$ cat config.mk
export PLATFORM = asap7
export DESIGN_NAME = q_state_passthrough_responder
export DESIGN_NICKNAME = d
export VERILOG_FILES = /design/src/rtl/q_state_passthrough_responder.sv
export SDC_FILE = /design/constraint.sdc
export NUM_CORES = 1
export LEC_CHECK = 0
export ABC_AREA = 1
export ABC_CLOCK_PERIOD_IN_PS = 210
export BUFFER_PORTS_ARGS = -buffer_cell BUFx2_ASAP7_75t_R
export CAP_MARGIN = 20
export CELL_PAD_IN_SITES_DETAIL_PLACEMENT = 1
export CELL_PAD_IN_SITES_GLOBAL_PLACEMENT = 1
export CORE_MARGIN = 3
export CORE_UTILIZATION = 27
export CORNER = BC
export CTS_BUF_LIST = BUFx8_ASAP7_75t_R
export CTS_CLUSTER_DIAMETER = 40
export DETAILED_ROUTE_END_ITERATION = 16
export PLACE_DENSITY = 0.78
export SLEW_MARGIN = 20
export SYNTH_ARGS = -nofsm -noshare
export SYNTH_HDL_FRONTEND = slang
export SYNTH_SLANG_ARGS = --single-unit
export TNS_END_PERCENT = 20
$ cat constraint.sdc
# times in ps, capacitances in fF
create_clock -name clk -period 210 [get_ports clk]
set_clock_uncertainty 20 [all_clocks]
set_input_delay 21 -clock clk [delete_from_list [all_inputs] [get_ports clk]]
set_output_delay 21 -clock clk [all_outputs]
set_load 1 [all_outputs]
$ cat src/rtl/q_state_passthrough_responder.sv
// Identity-circuit responder: on each accepted job it reads the header and the
// 2^Q amplitudes from the input state SRAM and copies them bit-exact to the
// output state SRAM. It then reports completion through dut_ready.
module q_state_passthrough_responder #(
    parameter int ADDR_W = 32,
    parameter int DATA_W = 128,
    parameter int MAX_Q  = 4
) (
    input  logic              clk,
    input  logic              reset_n,
    input  logic              dut_valid,
    output logic              dut_ready,
    output logic              q_state_input_sram_write_enable,
    output logic [ADDR_W-1:0] q_state_input_sram_write_address,
    output logic [DATA_W-1:0] q_state_input_sram_write_data,
    output logic [ADDR_W-1:0] q_state_input_sram_read_address,
    input  logic [DATA_W-1:0] q_state_input_sram_read_data,
    output logic              q_state_output_sram_write_enable,
    output logic [ADDR_W-1:0] q_state_output_sram_write_address,
    output logic [DATA_W-1:0] q_state_output_sram_write_data,
    output logic [ADDR_W-1:0] q_state_output_sram_read_address,
    input  logic [DATA_W-1:0] q_state_output_sram_read_data,
    output logic              err
);

    // The header carries Q in its upper half. M in the lower half is ignored.
    localparam int HALF   = DATA_W / 2;
    // Bits needed to express any accepted Q (0..MAX_Q) as a shift amount.
    localparam int QSEL_W = (MAX_Q < 2) ? 1 : $clog2(MAX_Q + 1);

    typedef enum logic [2:0] {
        IDLE  = 3'd0,
        HDR   = 3'd1,
        LEN   = 3'd2,
        COPY  = 3'd3,
        DRAIN = 3'd4,
        DONE  = 3'd5
    } state_t;

    state_t            state;
    state_t            state_next;
    logic              accept;
    logic [HALF-1:0]   q_field;
    logic              q_bad;
    logic [ADDR_W-1:0] idx;
    logic [ADDR_W-1:0] n_last;
    logic              wr_en_p1;
    logic [ADDR_W-1:0] wr_addr_p1;

    // The whole upper half is compared, so any stray upper bit also rejects.
    assign q_field = q_state_input_sram_read_data[DATA_W-1:HALF];
    assign q_bad   = (q_field > HALF'(MAX_Q));

    // The input SRAM is never written, and the output SRAM is never read.
    assign q_state_input_sram_write_enable  = 1'b0;
    assign q_state_input_sram_write_address = '0;
    assign q_state_input_sram_write_data    = '0;
    assign q_state_output_sram_read_address = '0;

    logic unused_out_read;
    assign unused_out_read = ^q_state_output_sram_read_data;

    // Each amplitude is written one cycle after its read address was issued.
    // The data comes straight from the SRAM read port and is forced to zero
    // when no write is in progress.
    assign q_state_output_sram_write_enable  = wr_en_p1;
    assign q_state_output_sram_write_address = wr_addr_p1;
    assign q_state_output_sram_write_data    = wr_en_p1 ? q_state_input_sram_read_data : '0;

    // State register
    always_ff @(posedge clk or negedge reset_n) begin
        if (!reset_n) begin
            state <= IDLE;
        end else begin
            state <= state_next;
        end
    end

    // Next-state logic, handshake and read-address generation
    always_comb begin
        state_next                      = state;
        dut_ready                       = 1'b0;
        accept                          = 1'b0;
        q_state_input_sram_read_address = '0;
        case (state)
            IDLE: begin
                dut_ready = 1'b1;
                if (dut_valid) begin
                    accept     = 1'b1;
                    state_next = HDR;
                end
            end
            HDR: begin
                state_next = LEN;
            end
            LEN: begin
                state_next = q_bad ? DONE : COPY;
            end
            COPY: begin
                q_state_input_sram_read_address = idx;
                if (idx == n_last) begin
                    state_next = DRAIN;
                end
            end
            DRAIN: begin
                state_next = DONE;
            end
            DONE: begin
                // ready is already high here, so a valid seen now is a new job
                dut_ready = 1'b1;
                if (dut_valid) begin
                    accept     = 1'b1;
                    state_next = HDR;
                end else begin
                    state_next = IDLE;
                end
            end
            default: begin
                state_next = IDLE;
            end
        endcase
    end

    // Job length, copy index, sticky error flag and the one-cycle write pipe
    always_ff @(posedge clk or negedge reset_n) begin
        if (!reset_n) begin
            idx        <= '0;
            n_last     <= '0;
            err        <= 1'b0;
            wr_en_p1   <= 1'b0;
            wr_addr_p1 <= '0;
        end else begin
            if (accept) begin
                err <= 1'b0;
            end else if (state == LEN && q_bad) begin
                err <= 1'b1;
            end

            if (state == LEN) begin
                idx    <= ADDR_W'(1);
                n_last <= ADDR_W'(1) << q_field[QSEL_W-1:0];
            end else if (state == COPY) begin
                idx <= idx + ADDR_W'(1);
            end

            // stage boundary: issued read address -> output write one cycle later
            wr_en_p1   <= (state == COPY);
            wr_addr_p1 <= (state == COPY) ? (idx - ADDR_W'(1)) : '0;
        end
    end

endmodule
$ cat asap7_excerpts/config.mk
# Some lines of asap7/config.mk
# A value set with ?= is a default, which the design's own settings replace.
export DONT_USE_CELLS          = *x1p*_ASAP7* *xp*_ASAP7*
export DONT_USE_CELLS          += SDF* ICG*
export IO_PLACER_H             ?= M4
export IO_PLACER_V             ?= M5
export PLACE_DENSITY ?= 0.60
export MIN_ROUTING_LAYER       ?= M2
export MIN_CLK_ROUTING_LAYER   ?= M4
export MAX_ROUTING_LAYER       ?= M7
$ cat asap7_excerpts/tech.lef
# Some lines of asap7/lef/asap7_tech_1x_201209.lef
LAYER M1
  TYPE ROUTING ;
  DIRECTION VERTICAL ;
  PITCH 0.036 ;
  WIDTH 0.018 ;
END M1
LAYER M2
  TYPE ROUTING ;
  DIRECTION HORIZONTAL ;
  WIDTH 0.018 ;
  PITCH 0.045 0.036 ;
END M2
LAYER M3
  TYPE ROUTING ;
  DIRECTION VERTICAL ;
  PITCH 0.036 ;
  WIDTH 0.018 ;
END M3
LAYER M4
  TYPE ROUTING ;
  DIRECTION HORIZONTAL ;
  PITCH 0.048 ;
  WIDTH 0.024 ;
END M4
LAYER M5
  TYPE ROUTING ;
  DIRECTION VERTICAL ;
  PITCH 0.048 ;
  WIDTH 0.024 ;
END M5
LAYER M6
  TYPE ROUTING ;
  DIRECTION HORIZONTAL ;
  PITCH 0.064 ;
  WIDTH 0.032 ;
END M6
LAYER M7
  TYPE ROUTING ;
  DIRECTION VERTICAL ;
  PITCH 0.064 ;
  WIDTH 0.032 ;
  TYPE ROUTING ;
  DIRECTION VERTICAL ;
END M7
# Some lines of asap7/lef/asap7sc7p5t_28_R_1x_220121a.lef
SITE asap7sc7p5t
  CLASS CORE ;
  SIZE 0.054 BY 0.270 ;
END asap7sc7p5t
$ cat asap7_excerpts/setRC.tcl
# Some lines of asap7/setRC.tcl
# kohm/um and fF/um, for estimates until the routed wires are extracted.
set_layer_rc -layer M2 -resistance 4.62311E-02 -capacitance 1.84542E-01
set_layer_rc -layer M3 -resistance 3.63251E-02 -capacitance 1.53955E-01
set_layer_rc -layer M4 -resistance 2.03083E-02 -capacitance 1.89434E-01
set_layer_rc -layer M5 -resistance 1.93005E-02 -capacitance 1.71593E-01
set_layer_rc -layer M6 -resistance 1.18619E-02 -capacitance 1.76146E-01
set_layer_rc -layer M7 -resistance 1.25311E-02 -capacitance 1.47030E-01
set_wire_rc -signal -resistance 3.23151E-02 -capacitance 1.73323E-01
set_wire_rc -clock -resistance 5.13971E-02 -capacitance 1.44549E-01
$ cat asap7_excerpts/cells.lib
/* Parts of the Liberty data used for synthesis and timing (excerpt, values as in the source). It
   holds, for a selection of cell families, the type with the most total area after synthesis of the
   first run. Some cells of the worst setup path after synthesis of the first run are included. Some
   of that path's arcs have their delay table, with only the index points near the path's slews and
   loads. Further tables are examples, with their first few index points only. All files have the
   units and conditions of the first. Other cells, attributes and tables are omitted. */
/* asap7/lib/NLDM/asap7sc7p5t_INVBUF_RVT_FF_nldm_220122.lib.gz */
library (asap7sc7p5t_INVBUF_RVT_FF_nldm_211120) {
  delay_model : table_lookup;
  capacitive_load_unit (1,ff);
  leakage_power_unit : "1pW";
  time_unit : "1ps";
  voltage_unit : "1V";
  nom_temperature : 0;
  nom_voltage : 0.77;
  operating_conditions (PVT_0P77V_0C) {
    process : 1;
    temperature : 0;
    voltage : 0.77;
  }
  power_lut_template (power_template_7x7_x1) {
    variable_1 : input_transition_time;
    variable_2 : total_output_net_capacitance;
  }
  cell (BUFx2_ASAP7_75t_R) {
    area : 0.0729;
    leakage_power () {
      value : 86.9786;
    }
    pin (Y) {
      direction : output;
      function : "A";
      max_capacitance : 92.16;
      internal_power () {
        related_pin : "A";
        rise_power (power_template_7x7_x1) {
          index_1 ("5, 10");
          index_2 ("1.44, 2.88, 5.76");
          values ( \
            "0.225307, 0.235589, 0.246502", \
            "0.218563, 0.227516, 0.237905" \
          );
        }
      }
    }
    pin (A) {
      direction : input;
      capacitance : 0.577042;
    }
  }
}
/* asap7/lib/NLDM/asap7sc7p5t_OA_RVT_FF_nldm_211120.lib.gz */
library (asap7sc7p5t_OA_RVT_FF_nldm_211120) {
  lu_table_template (delay_template_7x7_x1) {
    variable_1 : input_net_transition;
    variable_2 : total_output_net_capacitance;
  }
  cell (OAI21x1_ASAP7_75t_R) {
    area : 0.11664;
    pin (Y) {
      direction : output;
      function : "(!A1 * !A2) + (!B)";
      max_capacitance : 46.08;
      timing () {
        related_pin : "A2";
        timing_sense : negative_unate;
        timing_type : combinational;
        cell_fall (delay_template_7x7_x1) {
          index_1 ("10, 20, 40");
          index_2 ("0.72, 1.44, 2.88, 5.76");
          values ( \
            "7.03989, 8.62288, 11.5487, 17.3292", \
            "8.36556, 10.1542, 13.3661, 19.3591", \
            "10.1684, 12.3779, 16.1787, 22.8269" \
          );
        }
      }
    }
    pin (A1) {
      direction : input;
      capacitance : 1.23921;
    }
    pin (A2) {
      direction : input;
      capacitance : 1.07892;
    }
    pin (B) {
      direction : input;
      capacitance : 1.37889;
    }
  }
}
/* asap7/lib/NLDM/asap7sc7p5t_SIMPLE_RVT_FF_nldm_211120.lib.gz */
library (asap7sc7p5t_SIMPLE_RVT_FF_nldm_250407) {
  lu_table_template (delay_template_7x7) {
    variable_1 : input_net_transition;
    variable_2 : total_output_net_capacitance;
  }
  cell (AND2x2_ASAP7_75t_R) {
    area : 0.08748;
    cell_leakage_power : 91.3895;
    leakage_power () {
      value : 91.3895;
    }
    pin (Y) {
      direction : output;
      function : "(A * B)";
      max_capacitance : 92.16;
    }
    pin (A) {
      direction : input;
      capacitance : 0.565527;
    }
    pin (B) {
      direction : input;
      capacitance : 0.577011;
    }
  }
  cell (NAND2x1_ASAP7_75t_R) {
    area : 0.08748;
    cell_leakage_power : 73.0228;
    leakage_power () {
      value : 73.0228;
    }
    pin (Y) {
      direction : output;
      function : "(!A) + (!B)";
      max_capacitance : 46.08;
    }
    pin (A) {
      direction : input;
      capacitance : 1.07898;
    }
    pin (B) {
      direction : input;
      capacitance : 1.08055;
    }
  }
  cell (NAND2x2_ASAP7_75t_R) {
    area : 0.1458;
    pin (Y) {
      direction : output;
      function : "(!A) + (!B)";
      max_capacitance : 92.16;
      timing () {
        related_pin : "A";
        timing_sense : negative_unate;
        timing_type : combinational;
        cell_rise (delay_template_7x7) {
          index_1 ("20, 40, 80, 160");
          index_2 ("1.44, 2.88, 5.76");
          values ( \
            "12.2252, 14.6549, 18.7669", \
            "16.3774, 19.5022, 24.8643", \
            "22.4811, 26.5498, 33.5988", \
            "31.7285, 37.1278, 46.3945" \
          );
        }
      }
      timing () {
        related_pin : "B";
        timing_sense : negative_unate;
        timing_type : combinational;
        cell_rise (delay_template_7x7) {
          index_1 ("10, 20, 40");
          index_2 ("2.88, 5.76");
          values ( \
            "10.0419, 14.0515", \
            "12.9648, 17.418", \
            "17.103, 22.9483" \
          );
        }
      }
    }
    pin (A) {
      direction : input;
      capacitance : 2.09909;
    }
    pin (B) {
      direction : input;
      capacitance : 2.22176;
    }
  }
  cell (NOR2x1_ASAP7_75t_R) {
    area : 0.08748;
    cell_leakage_power : 45.8729;
    leakage_power () {
      value : 45.8729;
    }
    pin (Y) {
      direction : output;
      function : "(!A * !B)";
      max_capacitance : 46.08;
    }
    pin (A) {
      direction : input;
      capacitance : 1.08944;
    }
    pin (B) {
      direction : input;
      capacitance : 1.10419;
    }
  }
  cell (NOR2x2_ASAP7_75t_R) {
    area : 0.1458;
    pin (Y) {
      direction : output;
      function : "(!A * !B)";
      max_capacitance : 92.16;
      timing () {
        related_pin : "A";
        timing_sense : negative_unate;
        timing_type : combinational;
        cell_fall (delay_template_7x7) {
          index_1 ("20, 40");
          index_2 ("5.76, 11.52, 23.04");
          values ( \
            "16.8879, 23.7455, 37.2477", \
            "21.8272, 29.9906, 43.7167" \
          );
        }
      }
      timing () {
        related_pin : "B";
        timing_sense : negative_unate;
        timing_type : combinational;
        cell_rise (delay_template_7x7) {
          index_1 ("10, 20, 40");
          index_2 ("1.44, 2.88, 5.76");
          values ( \
            "7.48035, 9.57951, 13.4041", \
            "9.25752, 12.0381, 16.54", \
            "11.6423, 15.2468, 21.14" \
          );
        }
        cell_fall (delay_template_7x7) {
          index_1 ("20, 40");
          index_2 ("1.44, 2.88, 5.76, 11.52");
          values ( \
            "8.93499, 11.553, 15.7468, 22.679", \
            "11.2469, 14.6501, 20.1329, 28.7236" \
          );
        }
      }
    }
    pin (A) {
      direction : input;
      capacitance : 2.10831;
    }
    pin (B) {
      direction : input;
      capacitance : 2.22658;
    }
  }
}
/* asap7/lib/NLDM/asap7sc7p5t_SEQ_RVT_FF_nldm_220123.lib */
library (asap7sc7p5t_SEQ_RVT_FF_nldm_220123) {
  lu_table_template (delay_template_7x7) {
    variable_1 : input_net_transition;
    variable_2 : total_output_net_capacitance;
  }
  power_lut_template (passive_power_template_7x1) {
    variable_1 : input_transition_time;
  }
  cell (DFFASRHQNx1_ASAP7_75t_R) {
    area : 0.37908;
    leakage_power () {
      value : 190.671;
    }
    pin (QN) {
      direction : output;
      function : "IQN";
      max_capacitance : 46.08;
      timing () {
        related_pin : "CLK";
        timing_sense : non_unate;
        timing_type : rising_edge;
        cell_fall (delay_template_7x7) {
          index_1 ("5, 10");
          index_2 ("1.44, 2.88, 5.76");
          values ( \
            "40.4407, 46.7566, 56.3899", \
            "41.9779, 48.2945, 57.9249" \
          );
        }
      }
    }
    pin (CLK) {
      direction : input;
      capacitance : 0.503152;
      internal_power () {
        when : "(!D * !RESETN * !SETN * !QN)";
        rise_power (passive_power_template_7x1) {
          index_1 ("5, 10");
          values ( \
            "0.3345, 0.32966" \
          );
        }
      }
    }
    pin (D) {
      direction : input;
      capacitance : 0.623429;
    }
    pin (RESETN) {
      direction : input;
      capacitance : 0.802909;
    }
    pin (SETN) {
      direction : input;
      capacitance : 1.16446;
    }
    ff (IQN,IQNN) {
      clear : "!SETN";
      clocked_on : "CLK";
      next_state : "!D";
      preset : "!RESETN";
    }
  }
}
==> Yosys cells after proc, flatten, opt, wreduce, memory -nomap -nowiden <==
Cells that the tools add are included.
Widths: inputs -> output; s select.
{ "word_totals": {"regBits": 101, "inputBits": 259, "out_inout_bits": 388, "elab_cells": 39} }
{ "op_classes": {"add_sub_neg": 2, "order_cmp": 1, "eq_ne": 8, "shift": 1, "n_mux": 15, "n_reduce_logical": 6} }
{ "ops": {"columns": ["cell", "n"], "rows": [
  ["$mux 128", 1],
  ["$mux 32", 4],
  ["$gt 64x3->1 const B", 1],
  ["$add 32x1->32 const B", 1],
  ["$eq 32x32->1", 1],
  ["$shl 1x3->32 const A", 1],
  ["$sub 32x1->32 const B", 1],
  ["$pmux 3 s6", 1],
  ["$mux 3", 3],
  ["$eq 3x2->1 const B", 2],
  ["$eq 3x3->1 const B", 2],
  ["$mux 1", 6],
  ["$ne 2x2->1 const B", 2],
  ["$reduce_bool 2->1", 2],
  ["$eq 3x1->1 const B", 1],
  ["$logic_not 3->1", 1],
  ["$reduce_and 2->1", 1],
  ["$reduce_or 2->1", 1],
  ["$logic_and 1x1->1", 1]
]} }

==> Longest topological paths before layout <==
Gate-level depths: netlist of the first run.
{ "depth": {"word_depth": 4, "depth_mapped": 10, "mapped_depth_nobuf": 9} }

==> Worst setup path after synthesis of the first run <==
OpenSTA, ideal clock, no wires.
{ "synth_timing": {"path_type": "reg2reg", "start": "register idx[1]", "end": "register wr_addr_p1[25] (netlist: q_state_output_sram_write_address[25])", "setup_ps": 14.9, "arrival_ps": 194.5, "required_time_ps": 175.1, "path_slack_ps": -19.4, "path_stages_with_launch": 10, "n_path_buf": 0, "period_less_slack_ps": 229.4, "cell_sequence": "DFFASRHQNx1 NAND2x2 NOR2x2 NAND2x2 NOR2x2 NAND2x2 NOR2x2 NAND2x2 OAI21x1 NOR2x2"} }
{ "synth_between": {"elab_chain_cells": 2} }
{ "synth_rtl": {"columns": ["element", "line", "text"], "rows": [
  ["start, declared", "45", "logic [ADDR_W-1:0] idx;"],
  ["start signal, assigned", "143", "idx <= idx + ADDR_W'(1);"],
  ["$sub 32x1->32", "148", "wr_addr_p1 <= (state == COPY) ? (idx - ADDR_W'(1)) : '0;"],
  ["$mux 32", "148", null],
  ["end signal, assigned", "148", null],
  ["end, declared", "48", "logic [ADDR_W-1:0] wr_addr_p1;"]
]} }
Every way passes these cells.
A chain may end at the register's enable or synchronous reset.

==> Final worst setup path of the first run <==
{ "layout_timing": {"start": "register wr_en_p1 (netlist: q_state_output_sram_write_enable)", "end": "output q_state_output_sram_write_data[93]"} }
{ "layout_between": {"elab_chain_cells": 1} }
{ "layout_rtl": {"columns": ["element", "line", "text"], "rows": [
  ["start, declared", "47", "logic wr_en_p1;"],
  ["start signal, assigned", "147", "wr_en_p1 <= (state == COPY);"],
  ["$mux 128", "68", "assign q_state_output_sram_write_data = wr_en_p1 ? q_state_input_sram_read_data : '0;"],
  ["end, declared", "20", "output logic [DATA_W-1:0] q_state_output_sram_write_data,"]
]} }
Every way passes these cells.

==> Use of the excerpt's cells after synthesis of the first run <==
{ "synth_cells_by_type": {"columns": ["lib_cell", "n", "total_area_um2"], "rows": [
  ["DFFASRHQNx1", 77, 29.189],
  ["BUFx2", 232, 16.913],
  ["AND2x2", 142, 12.422],
  ["NOR2x1", 113, 9.885],
  ["NAND2x1", 81, 7.086],
  ["OAI21x1", 32, 3.732],
  ["NOR2x2", 9, 1.312],
  ["NAND2x2", 7, 1.021],
  ["other types (23)", 312, 27.848],
  ["total", 1005, 109.408]
]} }

==> Worst setup path after synthesis of the first run, arc by arc <==
OpenSTA, ideal clock, no wires.
{ "synth_path_start": {"path_type": "reg2reg", "launch_clock_arrival_ps": 0.0} }
{ "synth_path_arcs": {"columns": ["lib_cell", "pins", "edge_in_out", "input_transition_ps", "fanout", "load_cap_fF", "arc_delay_ps"], "rows": [
  ["DFFASRHQNx1", "CLK->QN", "rise->fall", 0.0, 4, 5.75, 54.8],
  ["NAND2x2", "A->Y", "fall->rise", 40.4, 5, 5.48, 24.4],
  ["NOR2x2", "A->Y", "rise->fall", 28.4, 9, 8.66, 22.7],
  ["NAND2x2", "A->Y", "fall->rise", 29.4, 4, 5.09, 20.5],
  ["NOR2x2", "B->Y", "rise->fall", 24.7, 3, 3.95, 14.0],
  ["NAND2x2", "B->Y", "fall->rise", 20.3, 4, 4.97, 16.3],
  ["NOR2x2", "B->Y", "rise->fall", 21.1, 1, 2.22, 10.5],
  ["NAND2x2", "B->Y", "fall->rise", 15.3, 3, 3.29, 12.2],
  ["OAI21x1", "A2->Y", "rise->fall", 18.0, 1, 2.22, 11.6],
  ["NOR2x2", "B->Y", "fall->rise", 18.9, 1, 0.62, 7.5]
]} }
{ "synth_path_end": {"arrival_ps": 194.5, "required_time_ps": 175.1, "path_slack_ps": -19.4} }

==> qor.csv, run 1 <==
stage;metric;value;unit
global_routing;M2 demand-to-capacity share in global routing;0.1196;
cts;worst-skew pair later-pin latency;43;ps
synth;Mapped Area;109.4;µm²
pwr;switching fraction of total power;0.3349;
critical_path;worst setup path class;flip-flop to output pin;
final_layout;n_diodes;0;
sta;maximum achievable frequency;4337;MHz
cts;CTS buffer count;9;
die;die height;26.13;µm
sta;Final Cycle Share;1.098;
detailed_routing;final routed wire length divided by cell count;3.015;µm
global_routing;busiest layer in global routing;M3;
sta;worst relative slew slack;0.7808;
synth;post-synthesis instance total;1005;
critical_path;biggest fanout along the worst timing path;67;
critical_path;beginning of the critical path;q_state_output_sram_write_enable;
critical_path;critical register-to-register path startpoint;state[1];
sta;Setup-failing EPs final;178;
pwr;Sw Pwr;0.0003683;W
cts;CTS tree;built;
die;core outline area;395.9;µm²
detailed_routing;total length of routed wires;5038;µm
sta;setup repair after global routing missed its margin;true;
outcome;violations in the final reports;negative setup slack;
final_layout;Fillers;2744;
detailed_routing;DRC violations left;0;
detailed_routing;vias per cell;5.857;
final_layout;layout cell share with drive strength beyond 1;0.4715;
pwr;clock network fraction of design power;0.419;
die;Die X-Extent;26.13;µm
final_layout;nets;1779;
die;starting density of the core;0.2763;
sta;Setup TNS;-1769;ps
critical_path;kind of end point of the critical path;output pin;
critical_path;category of the worst setup path launch point;flip-flop;
cts;clock input transition at the sequential cells of the worst setup and hold paths;13;ps
synth;cell taking the most area after synthesis;DFFASRHQNx1;
pwr;total power draw;0.001100;W
die;Site Rows;73;
hold_path;Hold Startpoint;dut_valid;
place;final RePlAce weighted congestion;0.6472;
synth;FF+latch count, synth;77;
critical_path;crit path DAT;190;ps
final_layout;area growth from synthesis to final layout;38.89;%
pwr;P per Cell Area;7237;nW/µm²
synth;Post-synth top flop;DFFASRHQNx1;
synth;area fraction of the dominant cell type after synthesis;0.2668;
sta;actual transition at the worst max-transition pin;70.15;ps
global_routing;M3 Use GR;0.1637;
final_layout;area of the multi-input gates;59.54;µm²
synth;most numerous cell types in the synthesized netlist;BUFx2 (232), AND2x2 (142), NOR2x1 (113);
cts;H-Tree Depth;3;
place;number of placed cells counting well taps;1614;
synth;number of warnings issued by yosys;1;
cts;root buffer cell;BUFx8;
place;HPWL Detailed;4486;µm
sta;setup ws final;-20.56;ps
detailed_routing;number of iterations in the first detailed-routing pass;4;
place;IO buf count;325;
global_routing;routing usage on M4;0.08800;
sta;post-layout min period;230.6;ps
pwr;standby leakage power;106.4;nW
pwr;highest ir drop seen on vdd;3504;µV
synth;share of synthesized flip-flops with an asynchronous set or reset;1.000;
hold_path;min-delay worst type;input pin to flip-flop;
die;overall die area;682.7;µm²
pwr;P_int;0.0007313;W
sta;hold violation count in the final report;0;
detailed_routing;Iteration-0 DRC Markers;108;
synth;leading cell type by number of instances after synthesis;BUFx2;
synth;Seq/Total Area, Yosys;0.2668;
global_routing;Tot GR Track Use;0.08461;
global_routing;residual overflow from global routing;0;
cts;number of sinks handled by clock tree synthesis;77;
synth;mean post-synth cell area;0.1089;µm²
pwr;Flop pwr share;0.314;
die;I/O pin count;647;
global_routing;wire length of the first global-routing pass;6746;µm
synth;cell types with the largest area share after synthesis;DFFASRHQNx1 (27%), BUFx2 (15%), AND2x2 (11%);
synth;number of distinct library cells after synthesis;31;
pwr;logic gate share of total power;0.267;
sta;worst slack on hold paths;1.859;ps
detailed_routing;remaining antenna violation count after routing;0;
global_routing;maximum number of pins on one net before global-route repair;68;
run;maximum capacitance violations;0;
detailed_routing;total number of vias;9787;
place;dpl ws;-18.91;ps
sta;number of slew-limit violations in the final report;0;
final_layout;final non-filler cell total;1671;
cts;buffers from clock root to sink, at most;2;
critical_path;required time worst endpoint;169;ps
global_routing;number of global-route vias before repair;9750;
outcome;outcome;complete, but fails checks;
final_layout;Seq. cell area;29.19;µm²
-- routing by layer --
layer,vias to the layer above,routed length [µm]
M1,3665,-
M2,4982,1266
M3,823,2201
M4,299,1012
M5,12,511
M6,6,29
M7,-,17
-- sequential cells by signal, summed over array words and instances (netlist names) --
signal,cells
err,1
idx,32
n_last,8
q_state_output_sram_write_address,32
q_state_output_sram_write_enable,1
state,3
-- stage by stage --
| step | util | instance area (µm²) |
|---|---|---|
| floorplan | - | 121.3 |
| global placement | 0.3580 | 141.7 |
| detailed placement | 0.3580 | 141.7 |
| CTS | 0.3740 | 148.1 |
| global route | 0.3838 | 152.0 |
| finish | 0.3838 | 152.0 |
-- worst paths after layout --
kind,endpoint,slack (ps),cells after the start
max in group asynchronous,idx[23],132,5
worst max register to register,idx[15],-14,7
worst max-delay path,q_state_output_sram_write_data[93],-21,4
min in group asynchronous,idx[14],9,5
worst min-delay path,state[0],2,5
worst min register to register,n_last[2],20,1
-- worst max-delay path, cell delays in order, from the launching register on --
cell	delay, ps
DFFASRHQNx1	47
INVx2	15
BUFx12f	19
AND2x2	29
BUFx2	15
-- placed cells by master (no fill, tap or decap), types with 9 or more instances in the layout --
cell type	Yosys	layout
NOR2x2	9	10
OR4x1	14	14
BUFx2	232	294
TIELOx1	1	193
TIEHIx1	1	77
NOR2x1	113	112
AOI21x1	23	23
INVx1	105	101
BUFx8	0	11
AO21x1	13	13
NOR3x1	10	9
NAND2x2	7	12
BUFx6f	3	24
AND2x2	142	126
BUFx3	8	152
OA21x2	26	26
DFFASRHQNx1	77	77
AND2x4	1	17
NAND3x1	19	16
OAI21x1	32	32
AND3x1	48	44
NAND2x1	81	76
-- kinds of logic (layout without fill, tap and decap cells) --
family,after synthesis,in the layout,synth area share
AO/OA/AOI/OAI,102,102,0.1021
flip-flops,77,77,0.2668
XOR/XNOR,12,12,0.01759
buffers and inverters,350,602,0.2082
AND/OR/NAND/NOR,462,462,0.4046
other,2,270,0.0007996
-- layout make-up --
| class | count | area share |
|---|---|---|
| Multi-Input combinational cell | 576 | 0.3919 |
| Timing Repair Buffer | 479 | 0.2638 |
| Sequential cell | 77 | 0.1921 |
| Tie cell | 270 | 0.07772 |
| Inverter | 107 | 0.03176 |
| Tap cell | 146 | 0.02802 |
| Clock buffer | 11 | 0.01267 |
| Clock inverter | 5 | 0.002111 |
-- power by group through the flow --
stage               Combinational [W]  Sequential [W]  Clock [W]
CTS                          0.000274        0.000345   0.000465
detailed placement           0.000268        0.000354          0
finish                       0.000293        0.000345   0.000461
global route                 0.000315        0.000345   0.000482
floorplan                    0.000190        0.000354          0
global placement             0.000266        0.000354          0
-- what timing repair did --
| action | 4_1_cts | 5_1_grt |
|---|---|---|
| gates resized for setup | 55 | 70 |
| pin swaps | 23 | 25 |
| setup endpoints to repair | 185 | 206 |
| setup buffers | 16 | 8 |
| hold endpoints to repair | 27 | 3 |
| hold buffers | 11 | 1 |
| cloned | 1 | 4 |
Power figures use the tool's default switching activity.
==> run 2, diff against run 1 <==
Settings changed: ABC_AREA 1 to not set, CORE_UTILIZATION 27 to 25, PLACE_DENSITY 0.78 to 0.77.
==> qor.csv, run 2 <==
stage;metric;value;unit;change
outcome;outcome;complete, but fails checks;;unchanged
outcome;violations in the final reports;negative setup slack;;unchanged
die;Die X-Extent;25.54;µm;was 26.13 µm
pwr;total power draw;0.002816;W;was 0.001100 W
critical_path;worst setup path class;flip-flop to flip-flop;;was flip-flop to output pin
sta;worst slack on hold paths;1.972;ps;was 1.859 ps
final_layout;commonest cells after routing, fill and taps aside;BUFx2 (309), TIELOx1 (193), AND2x2 (162);;was BUFx2 (294), TIELOx1 (193), BUFx3 (152)
critical_path;biggest fanout along the worst timing path;4;;was 67
detailed_routing;DRC violations left;0;;unchanged
global_routing;maximum number of pins on one net before global-route repair;51;;was 68
place;IO buf count;325;;unchanged
pwr;P per Cell Area;20430;nW/µm²;was 7237 nW/µm²
synth;mean post-synth cell area;0.1137;µm²;was 0.1089 µm²
final_layout;most common cell after layout, fill and taps aside;BUFx2;;unchanged
synth;Post-synth top flop;DFFASRHQNx1;;unchanged
cts;buffers from clock root to sink, at most;2;;unchanged
place;instance area at placement;125.7;µm²;was 141.7 µm²
pwr;logic gate share of total power;0.666;;was 0.267
die;Site Rows;71;;was 73
pwr;switching fraction of total power;0.4074;;was 0.3349
critical_path;beginning of the critical path;idx[0];;was q_state_output_sram_write_enable
global_routing;routing usage on M4;0.07324;;was 0.08800
place;number of placed cells counting well taps;1416;;was 1614
synth;cell taking the most area after synthesis;DFFASRHQNx1;;unchanged
detailed_routing;final routed wire length divided by cell count;3.181;µm;was 3.015 µm
synth;share of synthesized flip-flops with an asynchronous set or reset;1.000;;unchanged
sta;post-layout min period;260.3;ps;was 230.6 ps
synth;area fraction of the dominant cell type after synthesis;0.3059;;was 0.2668
final_layout;n_diodes;0;;unchanged
detailed_routing;M3 wire len;1801;µm;was 2201 µm
sta;Setup-failing EPs final;134;;was 178
final_layout;final non-filler cell total;1483;;was 1671
cts;CTS tree;built;;unchanged
die;die height;25.54;µm;was 26.13 µm
critical_path;kind of end point of the critical path;flip-flop;;was output pin
synth;leading cell type by number of instances after synthesis;BUFx2;;unchanged
critical_path;required time worst endpoint;218;ps;was 169 ps
final_layout;layout cell share with drive strength beyond 1;0.5727;;was 0.4715
die;core outline area;373.7;µm²;was 395.9 µm²
synth;Mapped Area;95.43;µm²;was 109.4 µm²
critical_path;category of the worst setup path launch point;flip-flop;;unchanged
sta;hold violation count in the final report;0;;unchanged
cts;worst-skew pair later-pin latency;42;ps;was 43 ps
global_routing;M2 demand-to-capacity share in global routing;0.1341;;was 0.1196
sta;worst relative slew slack;0.7649;;was 0.7808
synth;most numerous cell types in the synthesized netlist;BUFx2 (251), AND2x2 (177), DFFASRHQNx1 (77);;was BUFx2 (232), AND2x2 (142), NOR2x1 (113)
die;overall die area;652.1;µm²;was 682.7 µm²
cts;number of sinks handled by clock tree synthesis;77;;unchanged
global_routing;M3 Use GR;0.1360;;was 0.1637
global_routing;busiest layer in global routing;M3;;unchanged
synth;number of distinct library cells after synthesis;28;;was 31
pwr;Flop pwr share;0.169;;was 0.314
sta;setup repair after global routing missed its margin;true;;unchanged
sta;setup ws final;-50.34;ps;was -20.56 ps
synth;number of warnings issued by yosys;1;;unchanged
global_routing;Tot GR Track Use;0.08140;;was 0.08461
final_layout;post-route cell area;137.8;µm²;was 152.0 µm²
pwr;Sw Pwr;0.001148;W;was 0.0003683 W
cts;clock input transition at the sequential cells of the worst setup and hold paths;14;ps;was 13 ps
final_layout;area growth from synthesis to final layout;44.43;%;was 38.89%
pwr;standby leakage power;90.49;nW;was 106.4 nW
final_layout;nets;1595;;was 1779
sta;number of slew-limit violations in the final report;0;;unchanged
sta;Final Cycle Share;1.240;;was 1.098
detailed_routing;routed wire length on M4;876;µm;was 1012 µm
place;dpl ws;-51.04;ps;was -18.91 ps
synth;cell types with the largest area share after synthesis;DFFASRHQNx1 (31%), BUFx2 (19%), AND2x2 (16%);;was DFFASRHQNx1 (27%), BUFx2 (15%), AND2x2 (11%)
global_routing;residual overflow from global routing;0;;unchanged
die;I/O pin count;647;;unchanged
detailed_routing;M2 wire length;1310;µm;was 1266 µm
sta;maximum achievable frequency;3841;MHz;was 4337 MHz
cts;CTS buffer count;9;;unchanged
detailed_routing;total number of vias;8937;;was 9787
die;starting density of the core;0.2554;;was 0.2763
detailed_routing;Iteration-0 DRC Markers;151;;was 108
detailed_routing;number of iterations in the first detailed-routing pass;4;;unchanged
pwr;clock network fraction of design power;0.165;;was 0.419
critical_path;crit path DAT;268;ps;was 190 ps
global_routing;number of global-route vias before repair;8734;;was 9750
pwr;P_int;0.001669;W;was 0.0007313 W
place;final RePlAce weighted congestion;0.5826;;was 0.6472
synth;Seq/Total Area, Yosys;0.3059;;was 0.2668
hold_path;min-delay worst type;input pin to flip-flop;;unchanged
detailed_routing;vias per cell;6.026;;was 5.857
detailed_routing;remaining antenna violation count after routing;0;;unchanged
pwr;highest ir drop seen on vdd;6691;µV;was 3504 µV
synth;post-synthesis instance total;839;;was 1005
detailed_routing;total length of routed wires;4717;µm;was 5038 µm
synth;FF+latch count, synth;77;;unchanged
critical_path;critical register-to-register path startpoint;idx[0];;was state[1]
cts;H-Tree Depth;3;;unchanged
global_routing;wire length of the first global-routing pass;6240;µm;was 6746 µm
sta;actual transition at the worst max-transition pin;75.23;ps;was 70.15 ps
hold_path;Hold Startpoint;q_state_input_sram_read_data[64];;was dut_valid
cts;root buffer cell;BUFx8;;unchanged
run;maximum capacitance violations;0;;unchanged
place;HPWL Detailed;4012;µm;was 4486 µm
run 2: cell families (layout without fill, tap and decap cells):
kind of cell             count (synthesis)  in the layout  share of synthesized area
buffers and inverters                  309            543                     0.2208
other                                    2            270                  0.0009167
adder cells (fa/ha/maj)                  1              1                   0.001375
XOR/XNOR                                41             41                    0.06891
flip-flops                              77             77                     0.3059
AND/OR/NAND/NOR                        343            343                     0.3288
AO/OA/AOI/OAI                           66             66                    0.07334
run 2: repair_timing:
action,in CTS,in global routing
cloned,4,0
pin swaps,37,21
endpoints found under the setup margin,172,215
endpoints found under the hold margin,33,0
setup buffers,26,7
hold buffers,14,0
resized for setup,96,36
run 2: power groups by stage:
stage,Combinational [W],Sequential [W],Clock (W)
after floorplan,0.00113,0.000478,0
after global placement,0.00155,0.000482,0
after detailed placement,0.00156,0.000483,0
after CTS,0.00179,0.000476,0.000468
after global routing,0.00196,0.000479,0.000485
final,0.00188,0.000476,0.000466
run 2: critical path, stage by stage (launching register included):
cell and delay, ps:
DFFASRHQNx1 46, OR5x1 44, OR2x2 22, OR5x1 40, OR3x2 31, BUFx6f 15, OAI21x1 8, AND3x1 18
run 2: path summary, 6_finish.rpt:
| check | cells after the start | slack [ps] | end |
|---|---|---|---|
| min reg2reg | 1 | 23 | n_last[2] |
| max | 7 | -50 | idx[28] |
| min | 4 | 2 | n_last[7] |
| min in group asynchronous | 5 | 8 | idx[15] |
| max in group asynchronous | 5 | 131 | q_state_output_sram_write_address[30] |
| max reg2reg | 7 | -50 | idx[28] |
run 2: layout make-up:
class / count / area, µm²
clock buffers: 10 / 1.750
clock inverters: 6 / 0.5686
fillers: 2440 / 235.9
inverters: 54 / 2.464
multi-input cells: 451 / 47.82
flip-flops and latches: 77 / 29.19
well taps: 142 / 4.141
tie cells: 270 / 11.81
repair buffers: 473 / 40.08
run 2: metal layers:
layer | up-vias | part of all wire
M4 | 399 | 0.19
M3 | 845 | 0.38
M5 | 2 | 0.15
M7 | - | 0
M6 | 0 | 0
M1 | 3212 | -
M2 | 4479 | 0.28
run 2: through the flow:
step	utilization	setup TNS [ps]
after detailed placement	0.3362	-1487
after CTS	0.3627	-2418
after global placement	0.3362	-1393
after global routing	0.3688	-3607
final	0.3688	-2651
after floorplan	-	-1737
==> run 3, diff against run 2 <==
Settings changed: ABC_AREA set to 1, ABC_CLOCK_PERIOD_IN_PS 210 to 220, CORE_UTILIZATION 25 to 27, PLACE_DENSITY 0.77 to 0.78, SLEW_MARGIN 20 to not set.
Clock period 210 ps to 220 ps, I/O delays scaled along.
==> qor.csv, run 3 (synthesis results as in run 1) <==
stage;metric;value;unit;change
sta;setup ws final;-6.893;ps;was -50.34 ps
die;die height;26.13;µm;was 25.54 µm
detailed_routing;total length of routed wires;4969;µm;was 4717 µm
cts;root buffer cell;BUFx8;;unchanged
sta;worst relative slew slack;0.7676;;was 0.7649
die;Die X-Extent;26.13;µm;was 25.54 µm
hold_path;min-delay worst type;input pin to flip-flop;;unchanged
final_layout;commonest cells after routing, fill and taps aside;BUFx2 (293), TIELOx1 (193), BUFx3 (128);;was BUFx2 (309), TIELOx1 (193), AND2x2 (162)
critical_path;Critical Path, Cell by Cell;BUFx3 -> NOR2x2 -> NAND2x2 -> BUFx6f -> NOR2x2 -> AND3x1 -> NAND2x1 -> BUFx3 -> NOR3x1 -> NOR2x1;;was OR5x1 -> OR2x2 -> OR5x1 -> OR3x2 -> BUFx6f -> OAI21x1 -> AND3x1
hold_path;Worst Hold End;err;;was n_last[7]
hold_path;hold path depth;5;;was 4
detailed_routing;Iteration-0 DRC Markers;118;;was 151
cts;worst-skew pair later-pin latency;42;ps;about the same
sta;actual transition at the worst max-transition pin;74.37;ps;was 75.23 ps
pwr;standby leakage power;100.7;nW;was 90.49 nW
critical_path;slowest CP cell;DFFASRHQNx1;;unchanged
sta;post-layout min period;226.9;ps;was 260.3 ps
sta;maximum achievable frequency;4407;MHz;was 3841 MHz
critical_path;beginning of the critical path;idx[0];;unchanged
cts;CTS tree;built;;unchanged
final_layout;nets;1749;;was 1595
critical_path;highest cell delay on the worst timing path;51;ps;was 46 ps
outcome;violations in the final reports;negative setup slack;;unchanged
die;core outline area;395.9;µm²;was 373.7 µm²
die;Site Rows;73;;was 71
final_layout;layout cell share with drive strength beyond 1;0.4562;;was 0.5727
critical_path;biggest fanout along the worst timing path;3;;was 4
place;instance area at placement;138.7;µm²;was 125.7 µm²
place;final RePlAce weighted congestion;0.6394;;was 0.5826
sta;Setup-failing EPs final;21;;was 134
cts;buffers from clock root to sink, at most;2;;unchanged
cts;H-Tree Depth;3;;unchanged
outcome;outcome;complete, but fails checks;;unchanged
place;IO buf count;325;;unchanged
final_layout;post-route cell area;148.5;µm²;was 137.8 µm²
critical_path;endpoint of the worst register-to-register path;idx[27];;was idx[28]
die;starting density of the core;0.2763;;was 0.2554
hold_path;Hold Startpoint;dut_valid;;was q_state_input_sram_read_data[64]
sta;Setup TNS;-72.78;ps;was -2651 ps
critical_path;category of the worst setup path launch point;flip-flop;;unchanged
critical_path;Register-to-Register Setup Slack;-7;ps;was -50 ps
place;HPWL Detailed;4457;µm;was 4012 µm
global_routing;wire length of the first global-routing pass;6658;µm;was 6240 µm
detailed_routing;total number of vias;9548;;was 8937
cts;clock input transition at the sequential cells of the worst setup and hold paths;12;ps;was 14 ps
global_routing;Tot GR Track Use;0.08350;;was 0.08140
detailed_routing;remaining antenna violation count after routing;0;;unchanged
pwr;highest ir drop seen on vdd;3170;µV;was 6691 µV
die;I/O pin count;647;;unchanged
sta;hold violation count in the final report;0;;unchanged
critical_path;required time worst endpoint;227;ps;was 218 ps
sta;number of slew-limit violations in the final report;0;;unchanged
critical_path;critical register-to-register path startpoint;idx[0];;unchanged
die;overall die area;682.7;µm²;was 652.1 µm²
cts;number of sinks handled by clock tree synthesis;77;;unchanged
detailed_routing;DRC violations left;0;;unchanged
final_layout;n_diodes;0;;unchanged
final_layout;Fillers;2695;;was 2440
sta;Final Cycle Share;1.031;;was 1.240
final_layout;most common cell after layout, fill and taps aside;BUFx2;;unchanged
place;dpl ws;-7.563;ps;was -51.04 ps
detailed_routing;number of iterations in the first detailed-routing pass;3;;was 4
sta;setup repair after global routing missed its margin;true;;unchanged
final_layout;area growth from synthesis to final layout;35.74;%;was 44.43%
critical_path;kind of end point of the critical path;flip-flop;;unchanged
detailed_routing;final routed wire length divided by cell count;3.028;µm;was 3.181 µm
global_routing;maximum number of pins on one net before global-route repair;54;;was 51
run;maximum capacitance violations;0;;unchanged
critical_path;worst setup path class;flip-flop to flip-flop;;unchanged
detailed_routing;vias per cell;5.818;;was 6.026
cts;CTS buffer count;9;;unchanged
critical_path;crit path DAT;234;ps;was 268 ps
global_routing;residual overflow from global routing;0;;unchanged
critical_path;cell count of the worst reg-to-reg path;10;;was 7
pwr;P per Cell Area;6917;nW/µm²;was 20430 nW/µm²
global_routing;number of global-route vias before repair;9625;;was 8734
## run 3: cell types whose count changed in the layout (fill, tap and decap cells not counted), moves of 18 or more
| cell | delta |
|---|---|
| NOR2x1 | +94 |
| NAND2x1 | +76 |
| INVx1 | +54 |
| AND2x2 | -37 |
| AND3x1 | +20 |
| XNOR2x2 | -20 |
| OR3x1 | -18 |
## run 3: repair_timing
| action | in CTS | in global routing |
|---|---|---|
| resized for setup | 45 | 73 |
| setup buffers | 9 | 12 |
| pin swaps | 12 | 17 |
| hold buffers | 15 | 0 |
| endpoints found under the setup margin | 103 | 168 |
| cloned | 1 | 3 |
| endpoints found under the hold margin | 70 | 0 |
## run 3: stage by stage
step / cells / power, W / hold WS, ps / util
2_1_floorplan: 1273 / 0.0005193 / -14.90 / -
3_3_place_gp: 1585 / 0.0005910 / 8.737 / 0.3504
3_5_place_dp: 1585 / 0.0005929 / 9.456 / 0.3504
4_1_cts: 1626 / 0.001014 / 1.163 / 0.3636
5_1_grt: 1641 / 0.001067 / 1.543 / 0.3751
6_report: 1641 / 0.001027 / 2.996 / 0.3751
## run 3: routing by layer
metal	wire [µm]	up-vias	global-route usage
M1	-	3605	-
M2	1236	4838	0.1160
M3	2086	797	0.1556
M4	1052	294	0.09084
M5	570	14	0.05275
M6	24	0	0.003650
M7	0	-	0
## run 3: power by group
group	internal (W)	total, W	switching (W)
sequential	0.000330	0.000330	0
clock	0.000231	0.000418	0.000187
combinational	0.000135	0.000279	0.000144
total	0.000696	0.00103	0.000331
## run 3: how the worst max path moves through the flow
stage | to | slack (ps) | cells after the start
2_1_floorplan | q_state_output_sram_write_address[23] | -6 | 8
3_3_place_gp | q_state_output_sram_write_address[25] | -3 | 9
3_5_place_dp | q_state_output_sram_write_address[23] | -8 | 8
4_1_cts | q_state_input_sram_read_address[31] | -9 | 5
5_1_grt | q_state_input_sram_read_address[29] | -14 | 5
6_report | idx[27] | -7 | 10
## run 3: layout make-up
type / count / area [µm²] / area share
Clock inverter: 5 / 0.2333 / 0.001571
Sequential cell: 77 / 29.19 / 0.1965
Tie cell: 270 / 11.81 / 0.07952
Inverter: 107 / 4.797 / 0.03230
Multi-Input combinational cell: 576 / 59.37 / 0.3998
Tap cell: 146 / 4.257 / 0.02867
Timing Repair Buffer: 449 / 36.93 / 0.2487
Clock buffer: 11 / 1.925 / 0.01296
## run 3: worst max-delay path, delay by kind of cell (launching register included)
kind	cells	cell delay, ps
DFF	1	51
buffers and inverters	3	52
and+or+nand+nor	7	87
